This run uses the ASAP7 PDK with modified .lib files. The gates' delay, capacitance and power values were changed, so the results differ from those of the original ASAP7. The other PDK files (.lef, .gds, wire RC) are unchanged.

$ cat config.mk
export PLATFORM = asap7
export DESIGN_NAME = algo_2ror1w_a2_client_sched_flat
export DESIGN_NICKNAME = d
export VERILOG_FILES = /design/src/rtl/algo_2ror1w_a2_pkg.sv /design/src/rtl/algo_2ror1w_a2_client_sched_if.sv /design/src/rtl/algo_2ror1w_a2_req_fifo.sv /design/src/rtl/algo_2ror1w_a2_client_sched.sv /design/src/flat_wrapper.sv
export SDC_FILE = /design/constraint.sdc
export NUM_CORES = 1
export LEC_CHECK = 0
export ABC_AREA = 1
export BUFFER_PORTS_ARGS = -buffer_cell BUFx2_ASAP7_75t_R
export CORE_MARGIN = 2
export CORE_UTILIZATION = 60
export CORNER = TC
export CTS_BUF_LIST = BUFx8_ASAP7_75t_R
export DETAILED_ROUTE_END_ITERATION = 7
export PLACE_DENSITY_LB_ADDON = 0.3
export SKIP_CTS_REPAIR_TIMING = 1
export SYNTH_ARGS = -nofsm -noshare
export SYNTH_HDL_FRONTEND = slang
export SYNTH_SLANG_ARGS = --single-unit
export TC_NLDM_LIB_FILES = /design/modified/asap7sc7p5t_AO_RVT_TT_nldm_211120.lib /design/modified/asap7sc7p5t_INVBUF_RVT_TT_nldm_220122.lib /design/modified/asap7sc7p5t_OA_RVT_TT_nldm_211120.lib /design/modified/asap7sc7p5t_SIMPLE_RVT_TT_nldm_211120.lib /design/modified/asap7sc7p5t_SEQ_RVT_TT_nldm_220123.lib
$ cat constraint.sdc
# times in ps, capacitances in fF
create_clock -name clk -period 250 [get_ports clk]
set_input_delay 12.5 -clock clk [delete_from_list [all_inputs] [get_ports clk]]
set_output_delay 12.5 -clock clk [all_outputs]
set_load 2 [all_outputs]
$ cat src/rtl/algo_2ror1w_a2_pkg.sv
// Shared types for the 2ror1w_a2 client-side scheduler: issue kinds and request entries.
package algo_2ror1w_a2_pkg;
  localparam int READ_LAT_DEF = 2;
  localparam int WIDTH_DEF    = 32;
  localparam int BITADDR_DEF  = 13;

  typedef enum logic [1:0] {ISS_IDLE, ISS_READ, ISS_WRITE, ISS_STARVE} issue_e;

  typedef struct packed {
    logic [BITADDR_DEF-1:0] adr;
  } rd_req_t;

  typedef struct packed {
    logic [BITADDR_DEF-1:0] adr;
    logic [WIDTH_DEF-1:0]   dat;
  } wr_req_t;
endpackage

$ cat src/rtl/algo_2ror1w_a2_client_sched_if.sv
// Macro-side client port of the 2ror1w_a2 memory: scheduler is master, macro is slave.
interface algo_2ror1w_a2_client_sched_if #(
  parameter int WIDTH   = 32,
  parameter int BITADDR = 13
);
  logic                 ready;
  logic                 write;
  logic [BITADDR-1:0]   wr_adr;
  logic [WIDTH-1:0]     din;
  logic [1:0]           read;
  logic [2*BITADDR-1:0] rd_adr;
  logic [1:0]           rd_vld;
  logic [2*WIDTH-1:0]   rd_dout;

  modport master (input ready, rd_vld, rd_dout, output write, wr_adr, din, read, rd_adr);
  modport slave  (output ready, rd_vld, rd_dout, input write, wr_adr, din, read, rd_adr);
endinterface

$ cat src/rtl/algo_2ror1w_a2_req_fifo.sv
// Synchronous request FIFO; pointers carry an extra wrap bit to separate full from empty.
module algo_2ror1w_a2_req_fifo #(
  parameter int W     = 13,
  parameter int DEPTH = 4,
  parameter int BITD  = 2
) (
  input  logic         clk,
  input  logic         rst,
  input  logic         push,
  input  logic [W-1:0] din,
  input  logic         pop,
  output logic         full,
  output logic         empty,
  output logic [W-1:0] head
);
  typedef logic [BITD:0] ptr_t;

  logic [W-1:0] mem [DEPTH];
  ptr_t         wptr, rptr;
  logic         do_push, do_pop;

  assign empty   = (wptr == rptr);
  assign full    = (wptr[BITD] != rptr[BITD]) && (wptr[BITD-1:0] == rptr[BITD-1:0]);
  assign do_push = push && !full;
  assign do_pop  = pop && !empty;
  assign head    = mem[rptr[BITD-1:0]];

  always_ff @(posedge clk) begin
    if (rst) begin
      wptr <= '0;
      rptr <= '0;
    end else begin
      if (do_push) wptr <= wptr + ptr_t'(1);
      if (do_pop)  rptr <= rptr + ptr_t'(1);
    end
  end

  always_ff @(posedge clk)
    if (do_push) mem[wptr[BITD-1:0]] <= din;
endmodule

$ cat src/rtl/algo_2ror1w_a2_client_sched.sv
// Buffers two read streams and one write stream, issuing reads-first with a write
// starvation bound, and tracks outstanding reads per port for protocol errors.
module algo_2ror1w_a2_client_sched
  import algo_2ror1w_a2_pkg::*;
#(
  parameter int WIDTH      = 32,
  parameter int BITADDR    = 13,
  parameter int FIFO_DEPTH = 4,
  parameter int BITFIFO    = 2,
  parameter int WR_STARV   = 8,
  parameter int READ_LAT   = READ_LAT_DEF,
  parameter int BITOUT     = 3
) (
  input  logic                 clk,
  input  logic                 rst,
  input  logic [1:0]           rq_vld,
  output logic [1:0]           rq_rdy,
  input  logic [2*BITADDR-1:0] rq_adr,
  input  logic                 wq_vld,
  output logic                 wq_rdy,
  input  logic [BITADDR-1:0]   wq_adr,
  input  logic [WIDTH-1:0]     wq_din,
  algo_2ror1w_a2_client_sched_if.master mem,
  output logic [1:0]           rsp_vld,
  output logic [2*WIDTH-1:0]   rsp_dout,
  output logic                 err
);
  localparam int SW = $clog2(WR_STARV + 1);
  localparam logic [BITOUT-1:0] OUT_MAX = '1;

  if ((1 << BITOUT) <= READ_LAT + 1) begin : g_bitout_chk
    $error("BITOUT too narrow for READ_LAT outstanding reads");
  end

  typedef struct packed {
    logic [BITADDR-1:0] adr;
    logic [WIDTH-1:0]   dat;
  } wr_ent_t;

  logic [1:0]               rq_full, rq_empty, rd_pop;
  logic [1:0][BITADDR-1:0]  rq_head;
  logic                     wq_full, wq_empty, wr_pop;
  wr_ent_t                  wq_in, wq_head;
  issue_e                   kind;
  logic [SW-1:0]            starv_cnt;
  logic [1:0][BITOUT-1:0]   out_cnt;

  logic                     write_q;
  logic [BITADDR-1:0]       wr_adr_q;
  logic [WIDTH-1:0]         din_q;
  logic [1:0]               read_q;
  logic [1:0][BITADDR-1:0]  rd_adr_q;

  for (genvar p = 0; p < 2; p++) begin : g_rq
    algo_2ror1w_a2_req_fifo #(.W(BITADDR), .DEPTH(FIFO_DEPTH), .BITD(BITFIFO)) u_rq (
      .clk  (clk),
      .rst  (rst),
      .push (rq_vld[p] && rq_rdy[p]),
      .din  (rq_adr[p*BITADDR +: BITADDR]),
      .pop  (rd_pop[p]),
      .full (rq_full[p]),
      .empty(rq_empty[p]),
      .head (rq_head[p])
    );
  end

  assign wq_in = '{adr: wq_adr, dat: wq_din};

  algo_2ror1w_a2_req_fifo #(.W(BITADDR + WIDTH), .DEPTH(FIFO_DEPTH), .BITD(BITFIFO)) u_wq (
    .clk  (clk),
    .rst  (rst),
    .push (wq_vld && wq_rdy),
    .din  (wq_in),
    .pop  (wr_pop),
    .full (wq_full),
    .empty(wq_empty),
    .head (wq_head)
  );

  assign rq_rdy = ~rq_full;
  assign wq_rdy = ~wq_full;

  // Priority: forced write, then any reads, then an unforced write.
  always_comb begin
    kind = ISS_IDLE;
    if (mem.ready) begin
      if (!wq_empty && starv_cnt >= SW'(WR_STARV)) kind = ISS_STARVE;
      else if (rq_empty != 2'b11)                  kind = ISS_READ;
      else if (!wq_empty)                          kind = ISS_WRITE;
    end
  end

  assign rd_pop = (kind == ISS_READ) ? ~rq_empty : 2'b00;
  assign wr_pop = (kind == ISS_STARVE) || (kind == ISS_WRITE);

  always_ff @(posedge clk) begin
    if (rst) begin
      starv_cnt <= '0;
    end else if (mem.ready) begin
      if (wr_pop || wq_empty)
        starv_cnt <= '0;
      else if (kind == ISS_READ && starv_cnt < SW'(WR_STARV))
        starv_cnt <= starv_cnt + SW'(1);
    end
  end

  // Address/data registers only move with their strobe so the pins hold last value.
  always_ff @(posedge clk) begin
    if (rst) begin
      write_q  <= 1'b0;
      wr_adr_q <= '0;
      din_q    <= '0;
      read_q   <= 2'b00;
      rd_adr_q <= '0;
    end else begin
      write_q <= wr_pop;
      read_q  <= rd_pop;
      if (wr_pop) begin
        wr_adr_q <= wq_head.adr;
        din_q    <= wq_head.dat;
      end
      for (int p = 0; p < 2; p++)
        if (rd_pop[p]) rd_adr_q[p] <= rq_head[p];
    end
  end

  assign mem.write  = write_q;
  assign mem.wr_adr = wr_adr_q;
  assign mem.din    = din_q;
  assign mem.read   = read_q;
  assign mem.rd_adr = rd_adr_q;

  always_ff @(posedge clk) begin
    if (rst) begin
      out_cnt <= '0;
      err     <= 1'b0;
    end else begin
      for (int p = 0; p < 2; p++) begin
        case ({read_q[p], mem.rd_vld[p]})
          2'b10: if (out_cnt[p] == OUT_MAX) err <= 1'b1;
                 else out_cnt[p] <= out_cnt[p] + BITOUT'(1);
          2'b01: if (out_cnt[p] == '0) err <= 1'b1;
                 else out_cnt[p] <= out_cnt[p] - BITOUT'(1);
          default: ;
        endcase
      end
    end
  end

  assign rsp_vld  = mem.rd_vld;
  assign rsp_dout = mem.rd_dout;
endmodule

$ cat src/flat_wrapper.sv
// flat-port wrapper written by rule: the top's interface ports become plain ports
module algo_2ror1w_a2_client_sched_flat import algo_2ror1w_a2_pkg::*;
#(
  parameter int WIDTH      = 32,
  parameter int BITADDR    = 13,
  parameter int FIFO_DEPTH = 4,
  parameter int BITFIFO    = 2,
  parameter int WR_STARV   = 8,
  parameter int READ_LAT   = READ_LAT_DEF,
  parameter int BITOUT     = 3
)
  (clk, rst, rq_vld, rq_rdy, rq_adr, wq_vld, wq_rdy, wq_adr, wq_din, rsp_vld, rsp_dout, err, mem_ready, mem_rd_vld, mem_rd_dout, mem_write, mem_wr_adr, mem_din, mem_read, mem_rd_adr);
  algo_2ror1w_a2_client_sched_if #(.WIDTH(WIDTH), .BITADDR(BITADDR)) mem_i ();
  input  logic clk;
  input  logic rst;
  input  logic [1:0] rq_vld;
  output logic [1:0] rq_rdy;
  input  logic [2*BITADDR-1:0] rq_adr;
  input  logic wq_vld;
  output logic wq_rdy;
  input  logic [BITADDR-1:0] wq_adr;
  input  logic [WIDTH-1:0] wq_din;
  output logic [1:0] rsp_vld;
  output logic [2*WIDTH-1:0] rsp_dout;
  output logic err;
  input wire logic [$bits(mem_i.ready)-1:0] mem_ready;
  input wire logic [$bits(mem_i.rd_vld)-1:0] mem_rd_vld;
  input wire logic [$bits(mem_i.rd_dout)-1:0] mem_rd_dout;
  output wire logic [$bits(mem_i.write)-1:0] mem_write;
  output wire logic [$bits(mem_i.wr_adr)-1:0] mem_wr_adr;
  output wire logic [$bits(mem_i.din)-1:0] mem_din;
  output wire logic [$bits(mem_i.read)-1:0] mem_read;
  output wire logic [$bits(mem_i.rd_adr)-1:0] mem_rd_adr;
  assign mem_i.ready = mem_ready;
  assign mem_i.rd_vld = mem_rd_vld;
  assign mem_i.rd_dout = mem_rd_dout;
  assign mem_write = mem_i.write;
  assign mem_wr_adr = mem_i.wr_adr;
  assign mem_din = mem_i.din;
  assign mem_read = mem_i.read;
  assign mem_rd_adr = mem_i.rd_adr;
  algo_2ror1w_a2_client_sched #(.WIDTH(WIDTH), .BITADDR(BITADDR), .FIFO_DEPTH(FIFO_DEPTH), .BITFIFO(BITFIFO), .WR_STARV(WR_STARV), .READ_LAT(READ_LAT), .BITOUT(BITOUT)) u_core (.clk(clk), .rst(rst), .rq_vld(rq_vld), .rq_rdy(rq_rdy), .rq_adr(rq_adr), .wq_vld(wq_vld), .wq_rdy(wq_rdy), .wq_adr(wq_adr), .wq_din(wq_din), .mem(mem_i), .rsp_vld(rsp_vld), .rsp_dout(rsp_dout), .err(err));
endmodule
$ cat asap7_excerpts/config.mk
# Excerpt of asap7/config.mk
# A value set with ?= is a default, which the design's own settings replace.
export DONT_USE_CELLS          = *x1p*_ASAP7* *xp*_ASAP7*
export DONT_USE_CELLS          += SDF* ICG*
export IO_PLACER_H             ?= M4
export IO_PLACER_V             ?= M5
export MIN_ROUTING_LAYER       ?= M2
export MIN_CLK_ROUTING_LAYER   ?= M4
export MAX_ROUTING_LAYER       ?= M7
$ cat asap7_excerpts/tech.lef
# Excerpt of asap7/lef/asap7_tech_1x_201209.lef
LAYER M1
  TYPE ROUTING ;
  DIRECTION VERTICAL ;
  PITCH 0.036 ;
  WIDTH 0.018 ;
END M1
LAYER M2
  TYPE ROUTING ;
  DIRECTION HORIZONTAL ;
  WIDTH 0.018 ;
  PITCH 0.045 0.036 ;
END M2
LAYER M3
  TYPE ROUTING ;
  DIRECTION VERTICAL ;
  PITCH 0.036 ;
  WIDTH 0.018 ;
END M3
LAYER M4
  TYPE ROUTING ;
  DIRECTION HORIZONTAL ;
  PITCH 0.048 ;
  WIDTH 0.024 ;
END M4
LAYER M5
  TYPE ROUTING ;
  DIRECTION VERTICAL ;
  PITCH 0.048 ;
  WIDTH 0.024 ;
END M5
LAYER M6
  TYPE ROUTING ;
  DIRECTION HORIZONTAL ;
  PITCH 0.064 ;
  WIDTH 0.032 ;
END M6
LAYER M7
  TYPE ROUTING ;
  DIRECTION VERTICAL ;
  PITCH 0.064 ;
  WIDTH 0.032 ;
  TYPE ROUTING ;
  DIRECTION VERTICAL ;
END M7
# Excerpt of asap7/lef/asap7sc7p5t_28_R_1x_220121a.lef
SITE asap7sc7p5t
  CLASS CORE ;
  SIZE 0.054 BY 0.270 ;
END asap7sc7p5t
$ cat asap7_excerpts/setRC.tcl
# Excerpt of asap7/setRC.tcl
# kohm/um and fF/um, for estimates until the routed wires are extracted.
set_layer_rc -layer M2 -resistance 4.62311E-02 -capacitance 1.84542E-01
set_layer_rc -layer M3 -resistance 3.63251E-02 -capacitance 1.53955E-01
set_layer_rc -layer M4 -resistance 2.03083E-02 -capacitance 1.89434E-01
set_layer_rc -layer M5 -resistance 1.93005E-02 -capacitance 1.71593E-01
set_layer_rc -layer M6 -resistance 1.18619E-02 -capacitance 1.76146E-01
set_layer_rc -layer M7 -resistance 1.25311E-02 -capacitance 1.47030E-01
set_wire_rc -signal -resistance 3.23151E-02 -capacitance 1.73323E-01
set_wire_rc -clock -resistance 5.13971E-02 -capacitance 1.44549E-01
$ cat asap7_excerpts/modified/cells.lib
/* Modified .lib (not the original ASAP7 values) */
/* Excerpt of the modified library that the flow read. Cells: for some kinds of gate, the type with
   the most total area after synthesis of the first run. Some cells of the worst setup path after
   synthesis of the first run are included. Some of that path's arcs have their delay table, with
   only the index points near the path's slews and loads. Where several tables fit an arc's edges,
   the slowest sets its delay; tables that set no delay on this path are left out. Further tables
   are examples, with their first few index points only. All files have the units and conditions of
   the first. Other cells, attributes and tables are omitted. */
/* /design/modified/asap7sc7p5t_AO_RVT_TT_nldm_211120.lib (modified) */
library (asap7sc7p5t_AO_RVT_TT_nldm_211120) {
  delay_model : table_lookup;
  capacitive_load_unit (1,ff);
  leakage_power_unit : "1pW";
  time_unit : "1ps";
  voltage_unit : "1V";
  nom_voltage : 0.7;
  lu_table_template (delay_template_7x7_x1) {
    variable_1 : input_net_transition;
    variable_2 : total_output_net_capacitance;
  }
  cell (AO21x1_ASAP7_75t_R) {
    area : 0.08748;
    leakage_power () {
      value : 174.72;
    }
    pin (Y) {
      direction : output;
      function : "(A1 * A2) + (B)";
      timing () {
        related_pin : "A1";
        timing_sense : positive_unate;
        timing_type : combinational;
        cell_rise (delay_template_7x7_x1) {
          index_1 ("5, 10, 20");
          index_2 ("0.72, 1.44, 2.88");
          values ( \
            "16.9968, 20.3328, 26.3947", \
            "18.1262, 21.4606, 27.5169", \
            "20.2007, 23.5387, 29.6073" \
          );
        }
      }
    }
    pin (A1) {
      direction : input;
      capacitance : 0.539344;
    }
    pin (A2) {
      direction : input;
      capacitance : 0.552919;
    }
    pin (B) {
      direction : input;
      capacitance : 0.553615;
    }
  }
}
/* /design/modified/asap7sc7p5t_INVBUF_RVT_TT_nldm_220122.lib (modified) */
library (asap7sc7p5t_INVBUF_RVT_TT_nldm_211120) {
  lu_table_template (delay_template_7x7_x1) {
    variable_1 : input_net_transition;
    variable_2 : total_output_net_capacitance;
  }
  cell (BUFx2_ASAP7_75t_R) {
    area : 0.0729;
    leakage_power () {
      value : 102.319;
    }
    pin (Y) {
      direction : output;
      function : "A";
    }
    pin (A) {
      direction : input;
      capacitance : 0.480851;
    }
  }
  cell (BUFx3_ASAP7_75t_R) {
    area : 0.08748;
    pin (Y) {
      direction : output;
      function : "A";
      timing () {
        related_pin : "A";
        timing_sense : positive_unate;
        timing_type : combinational;
        cell_fall (delay_template_7x7_x1) {
          index_1 ("5, 10, 20, 40");
          index_2 ("1.44, 2.88, 5.76");
          values ( \
            "12.1468, 13.7727, 16.5165", \
            "13.383, 15.0135, 17.7562", \
            "16.0764, 17.6926, 20.4201", \
            "20.6069, 22.307, 25.1251" \
          );
        }
      }
    }
    pin (A) {
      direction : input;
      capacitance : 0.566631;
    }
  }
  cell (INVx1_ASAP7_75t_R) {
    area : 0.04374;
    leakage_power () {
      value : 70.0876;
    }
    pin (Y) {
      direction : output;
      function : "!A";
      timing () {
        related_pin : "A";
        timing_sense : negative_unate;
        timing_type : combinational;
        cell_rise (delay_template_7x7_x1) {
          index_1 ("10, 20");
          index_2 ("1.44, 2.88");
          values ( \
            "9.0604, 13.5041", \
            "11.9095, 16.5084" \
          );
        }
      }
    }
    pin (A) {
      direction : input;
      capacitance : 0.508341;
    }
  }
}
/* /design/modified/asap7sc7p5t_OA_RVT_TT_nldm_211120.lib (modified) */
library (asap7sc7p5t_OA_RVT_TT_nldm_211120) {
  lu_table_template (delay_template_7x7_x1) {
    variable_1 : input_net_transition;
    variable_2 : total_output_net_capacitance;
  }
  power_lut_template (power_template_7x7_x1) {
    variable_1 : input_transition_time;
    variable_2 : total_output_net_capacitance;
  }
  cell (OA21x2_ASAP7_75t_R) {
    area : 0.10206;
    leakage_power () {
      value : 138.701;
    }
    pin (Y) {
      direction : output;
      function : "(A1 * B) + (A2 * B)";
      internal_power () {
        related_pin : "B";
        when : "(!A1 * A2)";
        rise_power (power_template_7x7_x1) {
          index_1 ("5, 10");
          index_2 ("1.44, 2.88");
          values ( \
            "0.281476, 0.295079", \
            "0.275476, 0.288668" \
          );
        }
      }
    }
    pin (A1) {
      direction : input;
      capacitance : 0.454841;
    }
    pin (A2) {
      direction : input;
      capacitance : 0.479611;
    }
    pin (B) {
      direction : input;
      capacitance : 0.469576;
    }
  }
  cell (OAI21x1_ASAP7_75t_R) {
    area : 0.11664;
    pin (Y) {
      direction : output;
      function : "(!A1 * !A2) + (!B)";
      timing () {
        related_pin : "A2";
        timing_sense : negative_unate;
        timing_type : combinational;
        cell_fall (delay_template_7x7_x1) {
          index_1 ("5, 10, 20");
          index_2 ("0.72, 1.44, 2.88");
          values ( \
            "5.5564, 7.01918, 9.90948", \
            "6.40527, 7.88053, 10.7864", \
            "7.78337, 9.44867, 12.4967" \
          );
        }
      }
    }
    pin (A1) {
      direction : input;
      capacitance : 0.912168;
    }
    pin (A2) {
      direction : input;
      capacitance : 0.781048;
    }
    pin (B) {
      direction : input;
      capacitance : 1.02557;
    }
  }
}
/* /design/modified/asap7sc7p5t_SIMPLE_RVT_TT_nldm_211120.lib (modified) */
library (asap7sc7p5t_SIMPLE_RVT_TT_nldm_211120) {
  lu_table_template (delay_template_7x7_x1) {
    variable_1 : input_net_transition;
    variable_2 : total_output_net_capacitance;
  }
  power_lut_template (power_template_7x7_x1) {
    variable_1 : input_transition_time;
    variable_2 : total_output_net_capacitance;
  }
  cell (AND3x1_ASAP7_75t_R) {
    area : 0.08748;
    leakage_power () {
      value : 104.79;
    }
    pin (Y) {
      direction : output;
      function : "(A * B * C)";
      timing () {
        related_pin : "A";
        timing_sense : positive_unate;
        timing_type : combinational;
        cell_rise (delay_template_7x7_x1) {
          index_1 ("5, 10, 20");
          index_2 ("0.72, 1.44");
          values ( \
            "22.7793, 26.713", \
            "24.127, 28.1098", \
            "27.1077, 30.9761" \
          );
        }
      }
    }
    pin (A) {
      direction : input;
      capacitance : 0.55437;
    }
    pin (B) {
      direction : input;
      capacitance : 0.519834;
    }
    pin (C) {
      direction : input;
      capacitance : 0.519153;
    }
  }
  cell (NAND2x1_ASAP7_75t_R) {
    area : 0.08748;
    leakage_power () {
      value : 115.869;
    }
    pin (Y) {
      direction : output;
      function : "(!A) + (!B)";
      timing () {
        related_pin : "A";
        timing_sense : negative_unate;
        timing_type : combinational;
        cell_rise (delay_template_7x7_x1) {
          index_1 ("10, 20, 40");
          index_2 ("1.44, 2.88, 5.76");
          values ( \
            "10.4563, 14.4322, 22.3465", \
            "12.9406, 16.9658, 24.8797", \
            "17.471, 22.1802, 30.1679" \
          );
        }
      }
      internal_power () {
        related_pin : "B";
        rise_power (power_template_7x7_x1) {
          index_1 ("5, 10, 20");
          index_2 ("0.72, 1.44, 2.88");
          values ( \
            "0.281148, 0.292332, 0.30139", \
            "0.270087, 0.27885, 0.288985", \
            "0.259145, 0.265813, 0.275912" \
          );
        }
      }
    }
    pin (A) {
      direction : input;
      capacitance : 0.910968;
    }
    pin (B) {
      direction : input;
      capacitance : 0.911105;
    }
  }
  cell (NOR2x1_ASAP7_75t_R) {
    area : 0.08748;
    leakage_power () {
      value : 71.3946;
    }
    pin (Y) {
      direction : output;
      function : "(!A * !B)";
      timing () {
        related_pin : "A";
        timing_sense : negative_unate;
        timing_type : combinational;
        cell_rise (delay_template_7x7_x1) {
          index_1 ("5, 10");
          index_2 ("0.72, 1.44, 2.88");
          values ( \
            "8.73638, 11.3774, 16.5801", \
            "10.1517, 12.8136, 18.0434" \
          );
        }
      }
    }
    pin (A) {
      direction : input;
      capacitance : 0.971319;
    }
    pin (B) {
      direction : input;
      capacitance : 0.986665;
    }
  }
  cell (OR2x6_ASAP7_75t_R) {
    area : 0.17496;
    leakage_power () {
      value : 578.946;
    }
    pin (Y) {
      direction : output;
      function : "(A) + (B)";
      timing () {
        related_pin : "A";
        timing_sense : positive_unate;
        timing_type : combinational;
        cell_rise (delay_template_7x7_x1) {
          index_1 ("5, 10");
          index_2 ("2.88, 5.76");
          values ( \
            "17.6743, 20.1466", \
            "19.1928, 21.6606" \
          );
        }
      }
    }
    pin (A) {
      direction : input;
      capacitance : 1.08793;
    }
    pin (B) {
      direction : input;
      capacitance : 1.07312;
    }
  }
  cell (XNOR2x2_ASAP7_75t_R) {
    area : 0.16038;
    pin (Y) {
      direction : output;
      function : "(A * B) + (!A * !B)";
      timing () {
        related_pin : "B";
        timing_sense : negative_unate;
        timing_type : combinational;
        when : "!A";
        cell_fall (delay_template_7x7_x1) {
          index_1 ("10, 20, 40");
          index_2 ("1.44, 2.88, 5.76, 11.52");
          values ( \
            "30.9834, 34.1332, 39.3068, 48.2546", \
            "33.2672, 36.4382, 41.6049, 50.5537", \
            "36.6808, 39.8476, 45.0101, 53.9594" \
          );
        }
      }
    }
    pin (A) {
      direction : input;
      capacitance : 0.719765;
    }
    pin (B) {
      direction : input;
      capacitance : 0.695858;
    }
  }
  cell (XOR2x2_ASAP7_75t_R) {
    area : 0.16038;
    leakage_power () {
      value : 258.439;
    }
    pin (Y) {
      direction : output;
      function : "(A * !B) + (!A * B)";
    }
    pin (A) {
      direction : input;
      capacitance : 0.681419;
    }
    pin (B) {
      direction : input;
      capacitance : 0.719303;
    }
  }
}
/* /design/modified/asap7sc7p5t_SEQ_RVT_TT_nldm_220123.lib (modified) */
library (asap7sc7p5t_SEQ_RVT_TT_nldm_220123) {
  lu_table_template (delay_template_7x7) {
    variable_1 : input_net_transition;
    variable_2 : total_output_net_capacitance;
  }
  power_lut_template (passive_power_template_7x1) {
    variable_1 : input_transition_time;
  }
  cell (DFFHQNx1_ASAP7_75t_R) {
    area : 0.2916;
    leakage_power () {
      value : 275.684;
    }
    pin (QN) {
      direction : output;
      function : "IQN";
      timing () {
        related_pin : "CLK";
        timing_sense : non_unate;
        timing_type : rising_edge;
        cell_rise (delay_template_7x7) {
          index_1 ("5, 10");
          index_2 ("1.44, 2.88, 5.76, 11.52");
          values ( \
            "31.5727, 36.4139, 44.5315, 58.9487", \
            "32.6287, 37.471, 45.5875, 60.0047" \
          );
        }
      }
    }
    pin (CLK) {
      direction : input;
      capacitance : 0.384536;
      internal_power () {
        when : "(!D * !QN)";
        fall_power (passive_power_template_7x1) {
          index_1 ("5, 10, 20");
          values ( \
            "0.659913, 0.655966, 0.649182" \
          );
        }
      }
    }
    pin (D) {
      direction : input;
      capacitance : 0.452646;
    }
    ff (IQN,IQNN) {
      clocked_on : "CLK";
      next_state : "!D";
    }
  }
}
# results with the modified .lib
==> Use of the excerpt's cells after synthesis of the first run <==
{ "synth_cell_usage": {"columns": ["cell", "n", "area_um2"], "rows": [
  ["DFFHQNx1", 387, 112.849],
  ["NAND2x1", 438, 38.316],
  ["OA21x2", 237, 24.188],
  ["AO21x1", 197, 17.234],
  ["OAI21x1", 136, 15.863],
  ["INVx1", 321, 14.041],
  ["BUFx2", 167, 12.174],
  ["NOR2x1", 93, 8.136],
  ["BUFx3", 63, 5.511],
  ["XOR2x2", 7, 1.123],
  ["XNOR2x2", 6, 0.962],
  ["AND3x1", 4, 0.350],
  ["OR2x6", 2, 0.350],
  ["other types (18)", 161, 20.062],
  ["all cells", 2219, 271.159]
]} }

==> Worst setup path after synthesis of the first run, arc by arc <==
Ideal clock, no wire load.
{ "synth_path_start": {"path_type": "reg-to-reg", "launch_clock_arrival_ps": 0.0} }
{ "synth_path_arcs": {"columns": ["cell", "pins", "edges", "input_transition_ps", "fanout", "load_cap_fF", "cell_delay_ps", "t_out_ps"], "rows": [
  ["DFFHQNx1", "CLK->QN", "rise->rise", 0.0, 5, 3.94, 38.3, 38.3],
  ["XNOR2x2", "B->Y", "rise->fall", 28.0, 2, 3.31, 38.6, 76.9],
  ["NAND2x1", "A->Y", "fall->rise", 15.9, 2, 1.69, 12.6, 89.5],
  ["OAI21x1", "A2->Y", "rise->fall", 15.7, 2, 1.41, 8.7, 98.2],
  ["INVx1", "A->Y", "fall->rise", 11.3, 2, 2.32, 12.2, 110.4],
  ["NAND2x2", "A->Y", "rise->fall", 18.0, 8, 6.73, 12.7, 123.1],
  ["BUFx6f", "A->Y", "fall->fall", 18.1, 10, 8.69, 18.1, 141.2],
  ["BUFx3", "A->Y", "fall->fall", 10.7, 10, 4.24, 16.5, 157.7],
  ["OA211x2", "A2->Y", "fall->fall", 10.4, 1, 0.57, 21.4, 179.1],
  ["BUFx3", "A->Y", "fall->fall", 8.8, 1, 0.45, 12.0, 191.0]
]} }
{ "synth_capture": {"t_arrival_ps": 191.0, "required_time_ps": 247.2, "slack_ps": 56.2} }

# results with the modified .lib
==> flow_metrics.tcl, run 1 <==
set metrics [dict create \
    status "complete, no violations" \
    stdcell_area_um2 303 \
    path_delay_family "simple AND/OR/NAND/NOR gates" \
    gr-total-overflow 0 \
    place_congestion 0.536 \
    leakage_nw 270 \
    viasPerCell 6.79 \
    place_ws_ps 30.2 \
    grt_max_degree 113 \
    synth_top_cells_by_count "NAND2x1, DFFHQNx1, INVx1, OA21x2, AO21x1" \
    worst-path-max-fanout 58 \
    synth_top_area_share 0.416 \
    skew_ps 3.36 \
    cts_sinks 387 \
    drt-initial-drc-count 250 \
    die_x_um 25.3 \
    critical_path.max_stage_delay_ps 42 \
    crit_start "u_core.u_wq.wptr[1]" \
    cts_htree_levels 2 \
    max_cap_viol_count 0 \
    crit_top_cell "NAND2x1" \
    coreArea_um2 446 \
    postLayoutCoreUtil 0.680 \
    setup_ws_ps 13.7 \
    finalHoldViolations 0 \
    finalMaxSlewViolations 0 \
    synthCells 2219 \
    min_period_ps 236 \
    tightest_slew_ps 158 \
    power_density_nw_per_um2 28400 \
    dpl-instance-area_um2 271 \
    critPathLaunchType "register" \
    slowest_stage "DFFHQNx1" \
    grt_pass1_wl_mm 7.73 \
    num_rows 78 \
    yosysMostFrequentCell "NAND2x1" \
    yosysWarnings 1 \
    slew_headroom 0.506 \
    fin_crit_sh 0.945 \
    area_growth_pct 11.8 \
    stdcell_count 2694 \
    syn-cell-area_um2 271 \
    antenna_cells 0 \
    drtPass1Iterations 4 \
    multi_input_area_um2 124 \
    worstHoldEndpoint "u_core.out_cnt[5]" \
    wl_m3_mm 2.42 \
    cts_buffers 45 \
    worstSetupEndpointType "register" \
    path_cells "XNOR2x2 -> NAND3x2 -> NAND2x2 -> INVx1 -> NAND2x1 -> INVx2 -> NAND2x1 -> BUFx6f -> NAND2x1 -> OA21x2 -> BUFx2" \
    first_global_vias 15591 \
    avgRoutedWirePerCell_um 1.91 \
    ant_nets 0 \
    grt_usage 0.0891 \
    placed_cells 2324 \
    cts_tree "done" \
    vias 18287 \
    max_clock_freq_mhz 4230 \
    worstPathArrival_ps 287 \
    start_util 0.608 \
    ys_seq_elements 387 \
    drcViolationCount 0 \
    n_fill_cell 2293 \
    hold_path_class "in2reg" \
    vdd.ir_drop.worst_mv 14.1 \
    pin_count 287 \
    yosysTopAreaCell "DFFHQNx1" \
    timing.rr.start "u_core.u_wq.wptr[1]" \
    wl_mm 5.14 \
    layout.nets 2654 \
    crit_required_ps 301 \
    cts_buffer_depth 3 \
    crit_type "reg2reg" \
    synthTopCellsByArea "DFFHQNx1, NAND2x1, OA21x2, AO21x1, OAI21x1" \
    ff2ff_setup_slack_ps 14 \
    port_buffers 158 \
    die_h_um 25.3 \
    dieArea_um2 638 \
    hp-start "mem_rd_vld[1]" \
    wl_m2_mm 1.99 \
    drive_gt1_frac 0.360 \
    seqCellArea_um2 113 \
    reg2reg_to "u_core.u_wq.mem[1][29]" \
    synth-async-reset-ratio 0 \
    ys.flop_type "DFFHQNx1" \
    m4_length_um 486 \
    hpwl_mm 3.23 \
    cts-root-buf "BUFx8" \
    power_w 0.00862 \
    synth.avg_cell_area_um2 0.122 \
    whs_path_depth 5 \
    ys_seq_area_frac 0.416 \
    ys_types 31 \
    path_buf_inv 4 \
    clk_pin_slew_ps 11 \
    clkLatencyLatePin_ps 59 \
    syn-num-nets 2362 \
    setup_viol 0 \
    ff2ff_path_depth 11 \
]
==> cell type report <==
type,instances,area share
clock buffer,51,0.0294
sequential,387,0.372
tap,156,0.0150
multi-input combinational,1258,0.408
clock inverter,23,0.00375
inverter,325,0.0472
timing repair buffer,494,0.124
==> registers in the layout, indices dropped and copies added, names as in the netlist <==
register and cells:
u_core.g_rq.u_rq.wptr 6, u_core.starv_cnt 4, u_core.mem.din 32, u_core.u_wq.rptr 3, u_core.u_wq.wptr 3, u_core.mem.read 2, u_core.out_cnt 6, u_core.g_rq.u_rq.rptr 6
u_core.mem.rd_adr 26, u_core.u_wq.mem 180, u_core.mem.write 1, u_core.err 1, u_core.mem.wr_adr 13, u_core.g_rq.u_rq.mem 104
==> cells in the final DEF, fill, tap and decap left out, types with 7 or more instances in the layout <==
cell type  synthesis  layout
BUFx2            167     454
NAND2x1          438     438
DFFHQNx1         387     386
INVx1            321     337
OA21x2           237     237
AO21x1           197     197
OAI21x1          136     136
NOR2x1            93      93
OA211x2           91      91
BUFx8              0      51
BUFx3             63      24
BUFx6f            12      16
NAND3x1           11      11
NAND2x2            9       9
AOI21x1            8       8
XOR2x2             7       7
==> power breakdown <==
group	internal (W)	leakage (nW)	switching (W)	total (W)
registers	0.00316	105	0.000342	0.00350
clock network	0.00138	10.3	0.000549	0.00193
logic	0.00209	155	0.00110	0.00319
total	0.00663	270	0.00199	0.00862
==> worst reg2reg max path, stage delays in order, from the launching register on <==
cell and delay (ps):
DFFHQNx1 42, XNOR2x2 40, NAND3x2 12, NAND2x2 9
INVx1 8, NAND2x1 9, INVx2 9, NAND2x1 8
BUFx6f 22, NAND2x1 44, OA21x2 16, BUFx2 12
==> metrics by stage <==
step	setup TNS, ps	hold WS [ps]
2_1_floorplan	0	18.3
3_3_place_gp	0	25.0
3_5_place_dp	0	25.0
4_1_cts	0	-30.5
5_1_grt	-1.97	0.228
6_report	0	2.37
==> kinds of logic after synthesis <==
group | after synthesis | share of synthesized area
compound gates | 672 | 0.256
buf+inv | 574 | 0.127
simple gates | 568 | 0.190
flops | 387 | 0.416
xor+xnor | 18 | 0.0109
==> worst max-delay path by stage <==
stage                                             end  slack (ps)  depth (start not counted)
after floorplan                     u_core.mem.din[0]          56                          9
after global placement    u_core.g_rq[1].u_rq.wptr[1]          33                          8
after detailed placement  u_core.g_rq[1].u_rq.wptr[1]          30                          8
after CTS                          u_core.mem.din[30]          33                          7
after global routing           u_core.u_wq.mem[1][29]          -1                         11
final                          u_core.u_wq.mem[1][29]          14                         11
==> metal layers <==
| layer | vias up | global-route usage | share of wire |
|---|---|---|---|
| M1 | 7475 | - | - |
| M2 | 9667 | 0.207 | 0.39 |
| M3 | 863 | 0.171 | 0.47 |
| M4 | 232 | 0.0286 | 0.095 |
| M5 | 50 | 0.0283 | 0.043 |
| M6 | 0 | 0.00357 | 0.0033 |
| M7 | - | 0 | 0 |
Note: power is estimated with default switching activity, not from simulation.
==> run 2, diff against run 1 <==
--- a/config.mk
+++ b/config.mk
@@ -16,5 +16,7 @@
 export SKIP_CTS_REPAIR_TIMING = 1
 export SYNTH_ARGS = -nofsm -noshare
 export SYNTH_HDL_FRONTEND = slang
+export SYNTH_HIERARCHICAL = 1
+export SYNTH_MINIMUM_KEEP_SIZE = 0
 export SYNTH_SLANG_ARGS = --single-unit
 export TC_NLDM_LIB_FILES = /design/modified/asap7sc7p5t_AO_RVT_TT_nldm_211120.lib /design/modified/asap7sc7p5t_INVBUF_RVT_TT_nldm_220122.lib /design/modified/asap7sc7p5t_OA_RVT_TT_nldm_211120.lib /design/modified/asap7sc7p5t_SIMPLE_RVT_TT_nldm_211120.lib /design/modified/asap7sc7p5t_SEQ_RVT_TT_nldm_220123.lib
# results with the modified .lib
==> run 2 against run 1 <==
Via count grew 13%. Die area grew 10%. Core utilization grew 0.28 points. Critical path depth grew 1. Area after synthesis grew 12%. Clock skew grew 0.27 ps. Sequential power shrank 3%. Sequential share of layout area shrank 3.5 points. First-iteration DRC count grew 27%. Cell count grew 13%. Hold slack lost 0.28 ps. Largest cell class unchanged. Highest routed layer unchanged.
==> flow_metrics.tcl, run 2 <==
set metrics [dict create \
    hold_path_class "in2reg" \
    hp-start "mem_rd_vld[0]" \
    drive_gt1_frac 0.234 \
    synthTopCellsByArea "DFFHQNx1, OAI21x1, AO21x1, INVx1, NAND2x1" \
    timing.rr.start "u_core/g_rq[1].u_rq/rptr[2]" \
    status "complete, no violations" \
    synth_top_cells_by_count "OAI21x1, INVx1, DFFHQNx1, AO21x1, NAND2x1" \
    power_density_nw_per_um2 24300 \
    place_congestion 0.562 \
    coreArea_um2 497 \
    port_buffers 158 \
    drt-initial-drc-count 317 \
    clkLatencyLatePin_ps 60 \
    fin_setup_tns_ps 0 \
    synth-async-reset-ratio 0 \
    die_h_um 26.5 \
    cts-root-buf "BUFx8" \
    crit_type "reg2reg" \
    slew_headroom 0.447 \
    synth_compound_area_frac 0.332 \
    wl_mm 5.94 \
    finalHoldViolations 0 \
    vdd.ir_drop.worst_mv 9.81 \
    rsz0062_at_grt "true" \
    ys_seq_area_frac 0.376 \
    wl_m2_mm 2.15 \
    ys_types 28 \
    skew_ps 3.62 \
    area_growth_pct 11.3 \
    synthCells 2544 \
    worstSetupEndpointType "register" \
    m4_length_um 575 \
    finalMaxSlewViolations 0 \
    min_period_ps 243 \
    seqCellArea_um2 115 \
    viasPerCell 6.83 \
    antenna_cells 0 \
    cts_sinks 393 \
    n_fill_cell 2504 \
    yosysTopAreaCell "DFFHQNx1" \
    grt_pass1_wl_mm 9.21 \
    layout.nets 2980 \
    setup_viol 0 \
    drtPass1Iterations 4 \
    gr-total-overflow 0 \
    critPathLaunchType "register" \
    max_cap_viol_count 0 \
    synth.avg_cell_area_um2 0.120 \
    largest_reg_flops 180 \
    synth-xor-area-share 0.00703 \
    vias 20723 \
    leakage_nw 293 \
    crit_start "u_core/g_rq[1].u_rq/rptr[2]" \
    postLayoutCoreUtil 0.683 \
    num_rows 82 \
    max_clock_freq_mhz 4110 \
    start_util 0.613 \
    fin_crit_sh 0.973 \
    cts_tree "done" \
    place_ws_ps 5.10 \
    syn-cell-area_um2 305 \
    synth_comb_area_leader "compound AO/OA/AOI/OAI gates" \
    ys_seq_elements 393 \
    die_x_um 26.5 \
    drcViolationCount 0 \
    wl_m3_mm 2.98 \
    yosysWarnings 36 \
    multi_input_area_um2 145 \
    crit_required_ps 300 \
    grt_usage 0.0979 \
    cts_buffer_depth 3 \
    synthSimpleGateAreaFrac 0.138 \
    final_cell_mix "OAI21x1, INVx1, DFFHQNx1" \
    tightest_slew_ps 177 \
    avgRoutedWirePerCell_um 1.96 \
    yosysMostFrequentCell "OAI21x1" \
    worst-path-max-fanout 30 \
    dieArea_um2 705 \
    worstPathArrival_ps 293 \
    ys.flop_type "DFFHQNx1" \
    hpwl_mm 3.94 \
    final_common_cell "OAI21x1" \
    synthAdderAreaFrac 0 \
    clk_pin_slew_ps 10 \
    pin_count 287 \
    setup_ws_ps 6.77 \
    synth_top_area_share 0.376 \
    ant_nets 0 \
    grt_max_degree 91 \
    cts_htree_levels 2 \
    holdWs_ps 2.10 \
    first_global_vias 18638 \
    syn-num-nets 2687 \
    cts_buffers 47 \
]
-- run 2: cell types whose count changed after synthesis, moves of 47 or more --
cell and change:
OAI21x1 +514, AO21x1 +88, NAND2x1 -236, BUFx3 -47, OA211x2 -91, OA21x2 -235
INVx1 +214
-- run 2: layout make-up --
| class | count | share of cell area |
|---|---|---|
| multi-input cells | 1360 | 0.428 |
| inverters | 566 | 0.0752 |
| well taps | 164 | 0.0141 |
| flip-flops and latches | 393 | 0.338 |
| clock buffers | 63 | 0.0325 |
| clock inverters | 21 | 0.00296 |
| repair buffers | 469 | 0.109 |
-- run 2: kinds of logic (layout without fill, tap and decap cells) --
kind of cell / count (synthesis) / in the layout
simple gates: 408 / 408
buf+inv: 791 / 1119
compound gates: 939 / 939
flops: 393 / 393
xor+xnor: 13 / 13
-- run 2: final timing paths --
| kind | endpoint | slack, ps | cells past startpoint |
|---|---|---|---|
| max | u_core/mem.rd_adr[24] | 7 | 12 |
| min | u_core/out_cnt[2] | 2 | 5 |
| max reg2reg | u_core/mem.rd_adr[24] | 7 | 12 |
| min reg2reg | u_core/u_wq/mem[3][39] | 36 | 3 |
-- run 2: metal layers --
| layer | global-route usage | part of all wire |
|---|---|---|
| M2 | 0.221 | 0.36 |
| M3 | 0.206 | 0.50 |
| M4 | 0.0229 | 0.097 |
| M5 | 0.0225 | 0.036 |
| M6 | 0.00208 | 0.0017 |
| M7 | 0 | 0 |
-- run 2: per-stage QoR --
stage / cells / total power, W / instance area (µm²)
6_report: 3036 / 0.00826 / 340
5_1_grt: 3036 / 0.00849 / 340
4_1_cts: 2809 / 0.00818 / 323
3_5_place_dp: 2725 / 0.00594 / 311
3_3_place_gp: 2725 / 0.00589 / 311
2_1_floorplan: 2544 / 0.00572 / 305
-- run 2: critical path: stages (launching register included) --
cell and delay [ps]:
DFFHQNx1 32, XNOR2x2 28, INVx2 9, OR2x2 24, INVx3 9, INVx3 5
OAI21x1 8, NAND2x1 10, OAI21x1 21, BUFx3 18, BUFx6f 19, NOR3x1 21
NOR2x1 12
-- run 2: where the power goes --
group,internal (W),switching (W)
Combinational,0.00140,0.00118
Clock,0.00169,0.000579
Sequential,0.00316,0.000256
Total,0.00625,0.00201
==> run 3, diff against run 2 <==
--- a/config.mk
+++ b/config.mk
@@ -12,7 +12,7 @@
 export CORNER = TC
 export CTS_BUF_LIST = BUFx8_ASAP7_75t_R
 export DETAILED_ROUTE_END_ITERATION = 7
-export PLACE_DENSITY_LB_ADDON = 0.3
+export PLACE_DENSITY = 0.89
 export SKIP_CTS_REPAIR_TIMING = 1
 export SYNTH_ARGS = -nofsm -noshare
 export SYNTH_HDL_FRONTEND = slang
# results with the modified .lib
==> run 3 against run 2 <==
Wire length grew 3.4%. Non-clock buffer count down 11. Clock skew is 0.31 ps higher. Critical path depth unchanged. Core utilization shrank 0.26 points. Setup slack got worse by 5.7 ps. Design area fell by 0.38%. Die area unchanged. Clock-buffer cell count shrank 2. Largest power group unchanged. Highest routed layer unchanged.
==> flow_metrics.tcl, run 3 (synthesis gave the netlist of run 2 again) <==
set metrics [dict create \
    clkLatencyLatePin_ps 60 \
    cts-root-buf "BUFx8" \
    tightest_slew_ps 149 \
    max_cap_viol_count 0 \
    status "complete, no violations" \
    drtPass1Iterations 4 \
    dieArea_um2 705 \
    p_seq_frac 0.416 \
    drt-initial-drc-count 294 \
    path_buf_inv 4 \
    wl_m3_mm 3.11 \
    worstPathArrival_ps 298 \
    critPathLaunchType "register" \
    viasPerCell 7.04 \
    cts_sinks 393 \
    setup_viol 0 \
    cts_htree_levels 2 \
    power_switching_share 0.247 \
    netSwitchingPower_w 0.00203 \
    critical_path.max_stage_delay_ps 41 \
    drive_gt1_frac 0.230 \
    slew_headroom 0.535 \
    path_delay_family "simple AND/OR/NAND/NOR gates" \
    grt_usage 0.0984 \
    m4_length_um 717 \
    start_util 0.613 \
    cts_buffer_depth 3 \
    n_fill_cell 2166 \
    grt_pass1_wl_mm 9.33 \
    first_global_vias 19172 \
    crit_required_ps 299 \
    cts_tree "done" \
    ant_nets 0 \
    final_common_cell "OAI21x1" \
    power_frac_comb 0.316 \
    worst-path-max-fanout 26 \
    die_x_um 26.5 \
    final_cell_mix "OAI21x1, INVx1, DFFHQNx1" \
    skew_ps 3.93 \
    grt_max_degree 91 \
    vdd.ir_drop.worst_mv 10.9 \
    fin_crit_sh 0.996 \
    cts_buffers 46 \
    clk_pin_slew_ps 11 \
    finalHoldViolations 0 \
    vias 21239 \
    wl_mm 6.14 \
    wl_m2_mm 2.09 \
    largest_reg_flops 180 \
    hold_path_class "in2reg" \
    gr-total-overflow 0 \
    path_cells "XNOR2x1 -> NAND2x2 -> OR2x2 -> INVx2 -> INVx3 -> OAI21x1 -> NAND2x1 -> OAI21x1 -> BUFx3 -> BUFx6f -> NOR3x1 -> NOR2x1" \
    drcViolationCount 0 \
    crit_type "reg2reg" \
    postLayoutCoreUtil 0.680 \
    p_int_w 0.00619 \
    worstSetupEndpointType "register" \
    antenna_cells 0 \
    pin_count 287 \
    port_buffers 158 \
    hpwl_mm 4.05 \
    area_growth_pct 10.9 \
    max_clock_freq_mhz 4020 \
    power_density_nw_per_um2 24300 \
    layout.nets 2968 \
    avgRoutedWirePerCell_um 2.03 \
    place_congestion 0.557 \
    slowest_stage "DFFHQNx1" \
    holdWs_ps 1.92 \
    crit_top_cell "OAI21x1" \
    coreArea_um2 497 \
    rsz0062_at_grt "true" \
    leakage_nw 292 \
    min_period_ps 249 \
    die_h_um 26.5 \
    num_rows 82 \
    power_frac_clock 0.268 \
    finalMaxSlewViolations 0 \
]
==> run 3: tightest hold or removal path: stages <==
cell     delay [ps]
BUFx2            11
BUFx2            12
BUFx2            13
INVx1            13
OAI21x1           7
==> run 3: final cells by class <==
type | count | area [µm²] | area share
Multi-Input combinational cell | 1360 | 145 | 0.430
Sequential cell | 393 | 115 | 0.339
Timing Repair Buffer | 458 | 36.4 | 0.108
Inverter | 566 | 25.5 | 0.0754
Clock buffer | 61 | 10.7 | 0.0316
Tap cell | 164 | 4.78 | 0.0141
Clock inverter | 16 | 0.773 | 0.00228
==> run 3: path summary, 6_finish.rpt <==
check / from / to / slack (ps) / cells past startpoint
worst max-delay path: u_core/g_rq[0].u_rq/rptr[0] / u_core/mem.rd_adr[15] / 1 / 12
worst min-delay path: wq_din[29] / u_core/u_wq/mem[2][29] / 2 / 5
worst max register to register: u_core/g_rq[0].u_rq/rptr[0] / u_core/mem.rd_adr[15] / 1 / 12
worst min register to register: u_core/starv_cnt[3] / u_core/starv_cnt[3] / 36 / 1
==> run 3: power by group through the flow <==
stage | Clock (W) | Combinational [W] | Sequential, W
after floorplan | 0 | 0.00229 | 0.00343
after global routing | 0.00226 | 0.00272 | 0.00345
final | 0.00220 | 0.00260 | 0.00342
after CTS | 0.00220 | 0.00249 | 0.00342
after detailed placement | 0 | 0.00248 | 0.00347
after global placement | 0 | 0.00243 | 0.00345
==> run 3: stage by stage <==
step                instances  TNS, ps  setup WS, ps  area [µm²]  power, W
global placement         2719        0          3.72         310   0.00589
floorplan                2544    -65.8         -12.0         305   0.00572
finish                   3018        0          1.05         338   0.00822
global route             3018    -15.6         -5.57         338   0.00843
detailed placement       2719   -0.213        -0.213         310   0.00595
CTS                      2796   -0.304        -0.304         322   0.00810
==> run 3: routing by layer <==
metal  vias to the layer above  global-route usage  part of all wire
M1                        8405                   -                 -
M2                       11224               0.218              0.34
M3                        1321               0.207              0.51
M4                         251              0.0279              0.12
M5                          38              0.0222             0.034
M6                           0             0.00268            0.0023
M7                           -                   0                 0
